**src/rtl/loadq_entry_mp.sv**
```systemverilog
// Load-queue entry with multiple issue ports, exponential replay backoff,
// a store-blocked wait state and a saturating replay counter with hang flag.
module loadq_entry_mp #(
   parameter int ID_W      = 4,
   parameter int ADDR_W    = 64,
   parameter int PDST_W    = 7,
   parameter int ROBID_W   = 6,
   parameter int STQ_N     = 8,
   parameter int NUM_ISS   = 2,
   parameter int BACKOFF_W = 3,
   parameter int REPLAY_W  = 4
) (
   input  logic                      clk,
   input  logic                      reset_n,
   input  logic [ID_W-1:0]           id,
   input  logic                      nuke_valid,
   input  logic [STQ_N-1:0]          stq_e_valid,
   input  logic                      alloc,
   input  logic [ROBID_W-1:0]        alloc_robid,
   input  logic [NUM_ISS-1:0]        iss_valid,
   input  logic [NUM_ISS*ID_W-1:0]   iss_ldqid,
   input  logic [NUM_ISS*ADDR_W-1:0] iss_src1,
   input  logic [NUM_ISS*ADDR_W-1:0] iss_src2,
   input  logic [NUM_ISS*PDST_W-1:0] iss_pdst,
   output logic                      e_valid,
   output logic [ROBID_W-1:0]        e_robid,
   output logic                      pipe_req,
   output logic [ADDR_W-1:0]         pipe_req_addr,
   output logic [PDST_W-1:0]         pipe_req_pdst,
   output logic [STQ_N-1:0]          pipe_req_elders,
   input  logic                      pipe_gnt,
   input  logic                      act_valid,
   input  logic                      act_is_load,
   input  logic [ID_W-1:0]           act_id,
   input  logic                      act_complete,
   input  logic                      act_recycle,
   input  logic                      act_stq_block,
   output logic [REPLAY_W-1:0]       e_replay_cnt,
   output logic                      e_hang
);

   typedef enum logic [2:0] {
      ST_IDLE,
      ST_PDG_ISS,
      ST_REQ_PIPE,
      ST_PDG_PIPE,
      ST_BACKOFF,
      ST_WAIT_STQ
   } state_t;

   state_t                 state_q, state_d;
   logic [ROBID_W-1:0]     robid_q, robid_d;
   logic [ADDR_W-1:0]      addr_q, addr_d;
   logic [PDST_W-1:0]      pdst_q, pdst_d;
   logic [STQ_N-1:0]       elders_q, elders_d;
   logic [REPLAY_W-1:0]    replay_q, replay_d;
   logic [BACKOFF_W-1:0]   backoff_q, backoff_d;

   logic [NUM_ISS-1:0]     iss_hits;
   logic                   iss_hit;
   logic [ADDR_W-1:0]      iss_addr;
   logic [PDST_W-1:0]      iss_pdst_sel;
   logic [BACKOFF_W-1:0]   backoff_load;
   logic                   act_hit;

   assign act_hit = act_valid && act_is_load && (act_id == id);

   // Pick the lowest-numbered issue port targeting this entry and form its address
   always_comb begin
      iss_hits     = '0;
      iss_hit      = 1'b0;
      iss_addr     = '0;
      iss_pdst_sel = '0;
      for (int p = NUM_ISS - 1; p >= 0; p--) begin
         if (iss_valid[p] && (iss_ldqid[p*ID_W +: ID_W] == id)) begin
            iss_hits[p]  = 1'b1;
            iss_hit      = 1'b1;
            iss_addr     = iss_src1[p*ADDR_W +: ADDR_W] + iss_src2[p*ADDR_W +: ADDR_W];
            iss_pdst_sel = iss_pdst[p*PDST_W +: PDST_W];
         end
      end
   end

   // Backoff reload is 2^min(replays, BACKOFF_W) - 1 so the dwell doubles per replay
   always_comb begin
      backoff_load = '1;
      for (int i = 0; i < BACKOFF_W; i++) begin
         if (replay_q == REPLAY_W'(i)) begin
            backoff_load = BACKOFF_W'((1 << i) - 1);
         end
      end
   end

   // Next-state and next-value logic; a nuke overrides everything and drops any alloc
   always_comb begin
      state_d   = state_q;
      robid_d   = robid_q;
      addr_d    = addr_q;
      pdst_d    = pdst_q;
      elders_d  = elders_q & stq_e_valid;
      replay_d  = replay_q;
      backoff_d = backoff_q;
      if (nuke_valid) begin
         state_d = ST_IDLE;
      end else begin
         case (state_q)
            ST_IDLE: begin
               if (alloc) begin
                  state_d  = ST_PDG_ISS;
                  robid_d  = alloc_robid;
                  replay_d = '0;
                  elders_d = stq_e_valid;
               end
            end
            ST_PDG_ISS: begin
               if (iss_hit) begin
                  state_d = ST_REQ_PIPE;
                  addr_d  = iss_addr;
                  pdst_d  = iss_pdst_sel;
               end
            end
            ST_REQ_PIPE: begin
               if (pipe_gnt) state_d = ST_PDG_PIPE;
            end
            ST_PDG_PIPE: begin
               if (act_hit) begin
                  if (act_complete) begin
                     state_d = ST_IDLE;
                  end else if (act_recycle) begin
                     if (replay_q != '1) replay_d = replay_q + 1'b1;
                     if (act_stq_block) begin
                        state_d = ST_WAIT_STQ;
                     end else begin
                        state_d   = ST_BACKOFF;
                        backoff_d = backoff_load;
                     end
                  end
               end
            end
            ST_BACKOFF: begin
               if (backoff_q == '0) state_d = ST_REQ_PIPE;
               else                 backoff_d = backoff_q - 1'b1;
            end
            ST_WAIT_STQ: begin
               if (elders_q == '0) state_d = ST_REQ_PIPE;
            end
            default: state_d = ST_IDLE;
         endcase
      end
   end

   // State and captured-field registers with asynchronous clear
   always_ff @(posedge clk or negedge reset_n) begin
      if (!reset_n) begin
         state_q   <= ST_IDLE;
         robid_q   <= '0;
         addr_q    <= '0;
         pdst_q    <= '0;
         elders_q  <= '0;
         replay_q  <= '0;
         backoff_q <= '0;
      end else begin
         state_q   <= state_d;
         robid_q   <= robid_d;
         addr_q    <= addr_d;
         pdst_q    <= pdst_d;
         elders_q  <= elders_d;
         replay_q  <= replay_d;
         backoff_q <= backoff_d;
      end
   end

   assign e_valid         = (state_q != ST_IDLE);
   assign pipe_req        = (state_q == ST_REQ_PIPE);
   assign e_robid         = robid_q;
   assign pipe_req_addr   = addr_q;
   assign pipe_req_pdst   = pdst_q;
   assign pipe_req_elders = elders_q;
   assign e_replay_cnt    = replay_q;
   assign e_hang          = (replay_q == '1);

   a_alloc_when_free: assert property (@(posedge clk) disable iff (!reset_n)
      (alloc && !nuke_valid) |-> !e_valid);
   a_issue_when_pending: assert property (@(posedge clk) disable iff (!reset_n)
      ((|iss_hits) && !nuke_valid) |-> (state_q == ST_PDG_ISS));
   a_single_issue_hit: assert property (@(posedge clk) disable iff (!reset_n)
      $onehot0(iss_hits));

endmodule
```
**config.mk**
```make
export PLATFORM = asap7
export DESIGN_NAME = loadq_entry_mp
export DESIGN_NICKNAME = d
export VERILOG_FILES = /design/src/rtl/loadq_entry_mp.sv
export SDC_FILE = /design/constraint.sdc
export NUM_CORES = 1
export LEC_CHECK = 0
export ABC_CLOCK_PERIOD_IN_PS = 410
export BUFFER_PORTS_ARGS = -buffer_cell BUFx2_ASAP7_75t_R
export CORE_ASPECT_RATIO = 1.1
export CORE_MARGIN = 1.2
export CORE_UTILIZATION = 30
export CORNER = BC
export DETAILED_ROUTE_END_ITERATION = 8
export SKIP_CTS_REPAIR_TIMING = 1
export SLEW_MARGIN = 25
export SYNTH_ARGS = -nofsm -noshare
export SYNTH_HDL_FRONTEND = slang
export SYNTH_SLANG_ARGS = --single-unit
export TNS_END_PERCENT = 30
```
**constraint.sdc**
```tcl
# times in ps, capacitances in fF
create_clock -name clk -period 410 [get_ports clk]
set_input_delay 123 -clock clk [delete_from_list [all_inputs] [get_ports clk]]
set_output_delay 123 -clock clk [all_outputs]
set_load 2 [all_outputs]
```
==> metrics.txt, run 1 <==
post-DR wirelength/cell 2.89 µm; relative slew slack around 50%; crit-path cells BUFx2, AND2x2, FAx1, INVx1, MAJx2, OA211x2, OA211x2, AO21x1, AO221x1, AO21x1, XOR2x2, AO221x1, OA21x2; most used flip-flop cell after synthesis DFFASRHQNx1; cell with the largest stage delay on the worst path AO221x1; Core Box Area 739 µm²; synthesis warning total 1; DR vias 20400; DRT Pass-1 Iters 4; Via-to-Cell Ratio 7.81; worst setup margin roughly 40 ps; Final Hold Vio Count 0; unrepaired setup endpoints after global routing false; initial core utilization between 30 and 40%; FFs w/ async S/R, synth 100%; Top Layer Used M5; worst endpoint required time approximately 440 ps; CP Class primary input to register; crit path time final 370 ps; outcome finished, final reports clean; Synth top area share between 10% and 20%; num ports between 400 and 500; clock tree sinks 95; Worst-path clk slew 13 ps; routed length on M4 830 µm; Non-Filler Instances ~2600; design area 268 µm²; Worst path max stage delay 33 ps; # DRC 0; Distinct cells, synth 50; max cap viols 0; Overflow after GRT 0; global-route wire length before repair 10.8 mm; Max clock buf depth 2; Clock Latency Late Sink 44 ps; Post-DP Area ~270 µm²; num rows 105; CTS tree done; worst hold path class register to register; largest net degree at the start of global routing 61; Die W 28.5 µm; Post-synth top cells AND2x2, AO21x1, XOR2x2; sequential-to-total area share from yosys stat approximately 16%; buffers added on ports 403; Clock Skews approximately 2.2 ps; Max Transition Viols Final 0; CTS Buf Count 9; Peak Freq 2700 MHz; Hold WS 42.7 ps; fraction of layout cells with a size suffix above 1 57.1%; CP top delay family compound AO/OA/AOI/OAI gates; power per cell area 8770 nW/µm²; number of global-route vias before repair 18600; remaining antenna violation count after routing 0; M2 WL 2.68 mm; WP buf/inv 2; GP Congestion approximately 0.60; fin nets around 2700; WL M3 3.64 mm; clock root cell BUFx8; worst slack at placement -5.08 ps; Final Util 36.3%; Post-Synthesis Cells 1848; area of the mapped netlist 226 µm²; CP Max Fanout 5; Peak VDD IR 0.00323 V; Synth area leader DFFASRHQNx1; Startpoint Class primary input; Die Y 31.2 µm; setup total negative slack 0 ps; total track usage under 10%; die area 890 µm²; largest cells by area after synthesis DFFASRHQNx1, XOR2x2, AND2x2; total power approximately 2.4 mW; Post-Syn Area per Cell 0.122 µm²; final period utilization around 90%; Pleak about 170 nW; DP Wirelength between 6 and 7 mm; synthesis-stage register bit count 95; top-count cell post-synth AND2x2; # setup viols final 0; total routed wirelength 7.54 mm; H-tree depth 3; area grow syn2layout 18.8%; Worst EP arrival 400 ps; DR iter-0 viols ~470; CP Capture Type register; Inserted Diodes 0; Least-Margin Pin Slew 160 ps; Post-Place Cells 2594
metal layers:
layer / vias to the layer above / GRT usage (%)
M2: 11200 / 20.2
M5: 0 / 3.06
M7: - / 0
M1: 7648 / -
M3: 1261 / 20.3
M4: 229 / 3.74
M6: 0 / 0
final cells by class:
cell class | instances | area [µm²]
clock inverter | 4 | 0.365
tie | 95 | 4.16
inverter | 118 | 5.18
sequential | 95 | 36.0
timing repair buffer | 429 | 31.9
fill | 3801 | 471
tap | 263 | 7.67
clock buffer | 10 | 1.75
multi-input combinational | 1594 | 181
cell families (layout without fill, tap and decap cells):
family	count (synthesis)	in the layout	share of synthesized area, %
AND/OR/NAND/NOR	584	584	23.2
flip-flops	95	95	16.0
XOR/XNOR	250	250	17.8
other	1	95	0.0194
AO/OA/AOI/OAI	641	641	32.3
buffers and inverters	158	561	3.75
adder cells (fa/ha/maj)	119	119	6.99
flip-flops by register name, summed over array words and instances, names as in the netlist:
register	flops
backoff_q	3
pipe_req_addr	64
pipe_req_pdst	7
pipe_req_elders	8
e_replay_cnt	4
e_robid	6
state_q	3
power by group:
part / total [mW] / switching, mW / internal, mW
sequential: 0.566 / 0.0634 / 0.502
combinational: 1.53 / 0.735 / 0.798
clock: 0.253 / 0.136 / 0.117
worst paths after layout:
kind / startpoint / to / slack [ps] / cells after the start
worst max-delay path: iss_src1[64] / pipe_req_addr[52] / 40 / 13
worst max register to register: state_q[1] / pipe_req_addr[23] / 135 / 7
min in group asynchronous: reset_n / pipe_req_addr[57] / 106 / 1
worst min register to register: backoff_q[2] / backoff_q[2] / 43 / 1
max in group asynchronous: reset_n / pipe_req_addr[2] / 219 / 2
worst min-delay path: backoff_q[2] / backoff_q[2] / 43 / 1
layout by cell type, fill, tap and decap left out, drive strengths merged, types with 3 or more instances in the layout:
| master | instances |
|---|---|
| OA22 | 4 |
| AO31 | 14 |
| AOI22 | 4 |
| OA211 | 41 |
| AO32 | 19 |
| XNOR2 | 36 |
| INV | 122 |
| AO222 | 3 |
| AO221 | 129 |
| AO21 | 279 |
| AO211 | 7 |
| AND4 | 38 |
| OR2 | 48 |
| AND5 | 3 |
| OR3 | 22 |
| AND2 | 308 |
| AOI21 | 14 |
| XOR2 | 214 |
| BUF | 439 |
| AND3 | 110 |
| AOI211 | 6 |
| OAI21 | 15 |
| TIEHI | 95 |
| DFFASRHQN | 95 |
| MAJ | 117 |
| NAND2 | 18 |
| NOR3 | 3 |
| OA21 | 96 |
| NOR2 | 30 |
(Power assumes the default switching activity.)
==> run 2: changes to the inputs <==
- PLACE_DENSITY: default -> 0.51
==> metrics.txt, run 2 (synthesis gave the netlist of run 1 again) <==
CTS Buf Count 9; most crowded layer after global routing M3; Final Hold Vio Count 0; Least-Margin Pin Slew 154 ps; num ports between 400 and 500; Via-to-Cell Ratio 7.73; die area 890 µm²; num rows 105; part of the power in the clock network 11.6%; outcome finished, final reports clean; Int Pwr 1.43 mW; H-tree depth 3; unrepaired setup endpoints after global routing false; fraction of layout cells with a size suffix above 1 between 50% and 60%; CP Class primary input to register; Post-Place Cells 2602; Clock Skews 2.59 ps; GR Util M4 3.79%; clock tree sinks 95; number of global-route vias before repair approximately 18000; crit-path cells BUFx2, AND2x2, FAx1, INVx1, MAJx2, OA211x2, OA211x2, AO21x1, AO221x1, AO21x1, XOR2x2, AO221x1, OA21x2; GR M3 Demand/Resource 21.1%; Inserted Diodes 0; most common cell after layout, fill and taps aside BUFx2; cell with the largest stage delay on the worst path AO221x1; Pleak 174 nW; Max clock buf depth 2; initial core utilization 30.5%; DP Wirelength 6.62 mm; Worst EP arrival between 400 and 500 ps; power per cell area 8810 nW/µm²; Peak VDD IR just over 0.003 V; Comb power frac around two thirds; Worst-path clk slew between 15 and 20 ps; Non-Filler Instances around 2600; CP Max Fanout 5; Max Transition Viols Final 0; commonest non-fill, non-tap cells in the layout BUFx2, AND2x2, AO21x1, XOR2x2, AO221x1; M2 Resource Use GR around 20%; R2R depth 6; remaining antenna violation count after routing 0; buffers added on ports just over 400; post-DR wirelength/cell 2.90 µm; # DRC 0; total routed wirelength 7.58 mm; Overflow after GRT 0; worst hold path class register to register; worst endpoint required time 441 ps; clock root cell BUFx8; final period utilization around nine tenths; crit path time final around 370 ps; Clock Latency Late Sink 45 ps; Die Y 31.2 µm; hold path depth 1; fin nets 2664; # setup viols final 0; part of the power in registers around a quarter; DRT Pass-1 Iters 4; relative slew slack 51.8%; total track usage ~9.8%; DR iter-0 viols 566; largest net degree at the start of global routing 61; DR vias 20200; Worst path max stage delay 33 ps; Hold WS 40.8 ps; max cap viols 0; CTS tree done; Startpoint Class primary input; max reg flops 64; GP Congestion 0.593; Die W 28.5 µm; Switch Pwr 947 µW; CP Capture Type register; area grow syn2layout 19.4%; global-route wire length before repair 10.8 mm; sw frac 39.9%; Core Box Area ~740 µm²; Peak Freq 2700 MHz
## run 2: cell count changes in the layout (fill, tap and decap cells not counted)
| cell | before | now |
|---|---|---|
| BUFx6f | 4 | 2 |
| INVx4 | 1 | 2 |
| BUFx3 | 22 | 32 |
| INVx5 | 2 | 1 |
| CKINVDCx6p67 | 0 | 2 |
## run 2: metal layers
metal  up-vias  routed length, µm
M1        7665                  -
M2       11200               2740
M6           0                  0
M3        1143               3790
M7           -                  0
M5           2                311
M4         210                739
## run 2: path summary, 6_finish.rpt
| kind | start | to | slack (ps) |
|---|---|---|---|
| setup reg to reg | state_q[1] | pipe_req_addr[3] | 137 |
| hold / removal | pipe_req_addr[60] | pipe_req_addr[60] | 41 |
| min in group asynchronous | reset_n | pipe_req_addr[58] | 87 |
| max in group asynchronous | reset_n | pipe_req_addr[4] | 239 |
| hold reg to reg | pipe_req_addr[60] | pipe_req_addr[60] | 41 |
| setup / recovery | iss_src1[64] | pipe_req_addr[52] | 40 |
## run 2: area by class of cell
type / instances / area (µm²)
clock buffers: 10 / 1.75
clock inverters: 6 / 1.05
tie cells: 95 / 4.16
inverters: 118 / 5.18
repair buffers: 437 / 32.5
multi-input cells: 1594 / 181
flip-flops and latches: 95 / 36.0
fillers: 3900 / 470
well taps: 263 / 7.67
## run 2: power by group through the flow
stage | Clock (mW) | Combinational, mW | Sequential, mW
floorplan | 0 | 1.09 | 0.563
global placement | 0 | 1.54 | 0.571
detailed placement | 0 | 1.55 | 0.573
CTS | 0.278 | 1.55 | 0.565
global route | 0.289 | 1.61 | 0.571
finish | 0.274 | 1.54 | 0.564
## run 2: stage by stage
| step | setup slack (ps) | power, mW | TNS [ps] | utilization [%] | cell area [µm²] |
|---|---|---|---|---|---|
| 4_1_cts | 42.9 | 2.39 | 0 | 36.4 | 269 |
| 2_1_floorplan | 19.4 | 1.65 | 0 | - | 230 |
| 6_report | 39.8 | 2.37 | 0 | 36.4 | 269 |
| 3_5_place_dp | -4.75 | 2.12 | -4.75 | 36.1 | 267 |
| 3_3_place_gp | -1.82 | 2.11 | -1.82 | 36.1 | 267 |
| 5_1_grt | 33.4 | 2.47 | 0 | 36.4 | 269 |
## run 2: worst max-delay path, delay by kind of cell
family,cells,cell delay (ps)
adder cells (fa/ha/maj),2,41
buffers and inverters,2,23
AND/OR/NAND/NOR,1,17
XOR/XNOR,1,27
AO/OA/AOI/OAI,7,168
==> run 3: changes to the inputs <==
==> constraint.sdc (replaced) <==
# times in ps, capacitances in fF
create_clock -name clk -period 410 [get_ports clk]
set_input_delay 41 -clock clk [delete_from_list [all_inputs] [get_ports clk]]
set_output_delay 41 -clock clk [all_outputs]
set_load 2 [all_outputs]
==> metrics.txt, run 3 (synthesis gave the netlist of run 1 again) <==
Peak Freq roughly 3400 MHz; relative slew slack 41.9%; fraction of layout cells with a size suffix above 1 56.8%; DRT Pass-1 Iters 5; clock root cell BUFx8; Post-Place Cells between 2000 and 3000; num ports 404; GP Congestion ~0.6; Die W 28.5 µm; total routed wirelength 7.61 mm; outcome finished, final reports clean; most common cell after layout, fill and taps aside BUFx2; CTS tree done; num rows 105; Non-Filler Instances 2592; Post-DP Area 264 µm²; Die Y 31.2 µm; total power 2.35 mW; CTS Buf Count 9; fin nets between 2000 and 3000; Core Box Area 739 µm²; die area 890 µm²; Peak VDD IR 0.00358 V; Clock Latency Late Sink 45 ps; CP Max Fanout 5; global-route wire length before repair 11.0 mm; total track usage 9.89%; remaining antenna violation count after routing 0; Hold Startpoint stq_e_valid[5]; unrepaired setup endpoints after global routing false; Overflow after GRT 0; WL M3 3.77 mm; most crowded layer after global routing M3; DP Wirelength 6.59 mm; power per cell area 8800 nW/µm²; routed length on M4 747 µm; clock tree sinks 95; final period utilization between 70% and 80%; Least-Margin Pin Slew approximately 190 ps; hold endpoint pipe_req_elders[5]; Reg2Reg Setup Slack 123 ps; post-DR wirelength/cell 2.93 µm; R2R depth 7; H-tree depth 3; GR Util M4 3.94%; Worst-path clk slew ~16 ps; RR Endpoint pipe_req_addr[23]; max cap viols 0; # setup viols final 0; DR vias 20100; M2 Resource Use GR 20.3%; setup total negative slack 0 ps; Worst EP arrival 328 ps; Reg-to-Reg Start state_q[1]; number of global-route vias before repair 18400; Startpoint Class primary input; # DRC 0; cell with the largest stage delay on the worst path AO221x1; max reg flops 64; initial core utilization a little under a third; DR iter-0 viols 532; CP Capture Type register; Final Util between 30% and 40%; Inserted Diodes 0; area grow syn2layout 18.3%; M2 WL 2.77 mm; Final Hold Vio Count 0; largest net degree at the start of global routing 65; hold path depth 2; Max clock buf depth 2; CP top delay family compound AO/OA/AOI/OAI gates; crit-path cells BUFx2, AND2x2, FAx1, INVx1, MAJx2, OA211x2, OA211x2, AO21x1, AO21x1, AO221x1, XOR2x2, AO221x1, OA21x2; GR M3 Demand/Resource 21.1%; buffers added on ports 403; design area 267 µm²; Worst path max stage delay 33 ps; Via-to-Cell Ratio 7.74; Pleak 172 nW; WP buf/inv 2; CP Class primary input to register; crit path time final 298 ps; Clock Skews 2.91 ps; worst endpoint required time 440 ps; worst hold path class primary input to register; commonest non-fill, non-tap cells in the layout BUFx2, AND2x2, AO21x1, XOR2x2, AO221x1; Max Transition Viols Final 0
run 3: worst max-delay path by stage:
stage | start | to | slack [ps] | depth (start not counted)
after CTS | iss_src1[64] | pipe_req_addr[52] | 117 | 13
after global placement | iss_src1[64] | pipe_req_addr[52] | 68 | 13
after global routing | iss_src1[64] | pipe_req_addr[52] | 106 | 13
final | iss_src1[64] | pipe_req_addr[32] | 112 | 13
after detailed placement | iss_src1[64] | pipe_req_addr[52] | 67 | 13
after floorplan | iss_src1[64] | pipe_req_addr[52] | 101 | 12
run 3: final cells by class:
cell class	count	area (µm²)
clock buffers	10	1.65
clock inverters	6	1.06
tie cells	95	4.16
fillers	3903	472
well taps	263	7.67
multi-input cells	1594	181
repair buffers	411	30.2
flip-flops and latches	95	36.0
inverters	118	5.18
run 3: metrics by stage:
step / setup slack (ps) / hold slack, ps
floorplan: 101 / 24.1
global placement: 68.5 / 40.0
detailed placement: 67.4 / 41.4
CTS: 117 / -0.383
global route: 106 / 0.414
finish: 112 / 3.76
run 3: where the power goes:
group          switching [mW]  internal (mW)  leakage [nW]
clock network           0.150          0.115          1.92
logic                   0.729          0.792           159
registers              0.0633          0.502          10.6
total                   0.942           1.41           172
run 3: metal layers:
layer  part of all wire, %  vias up
M1                       -     7613
M2                      36    11200
M3                      50     1034
M4                     9.8      202
M5                     4.1        0
M6                       0        0
M7                       0        -
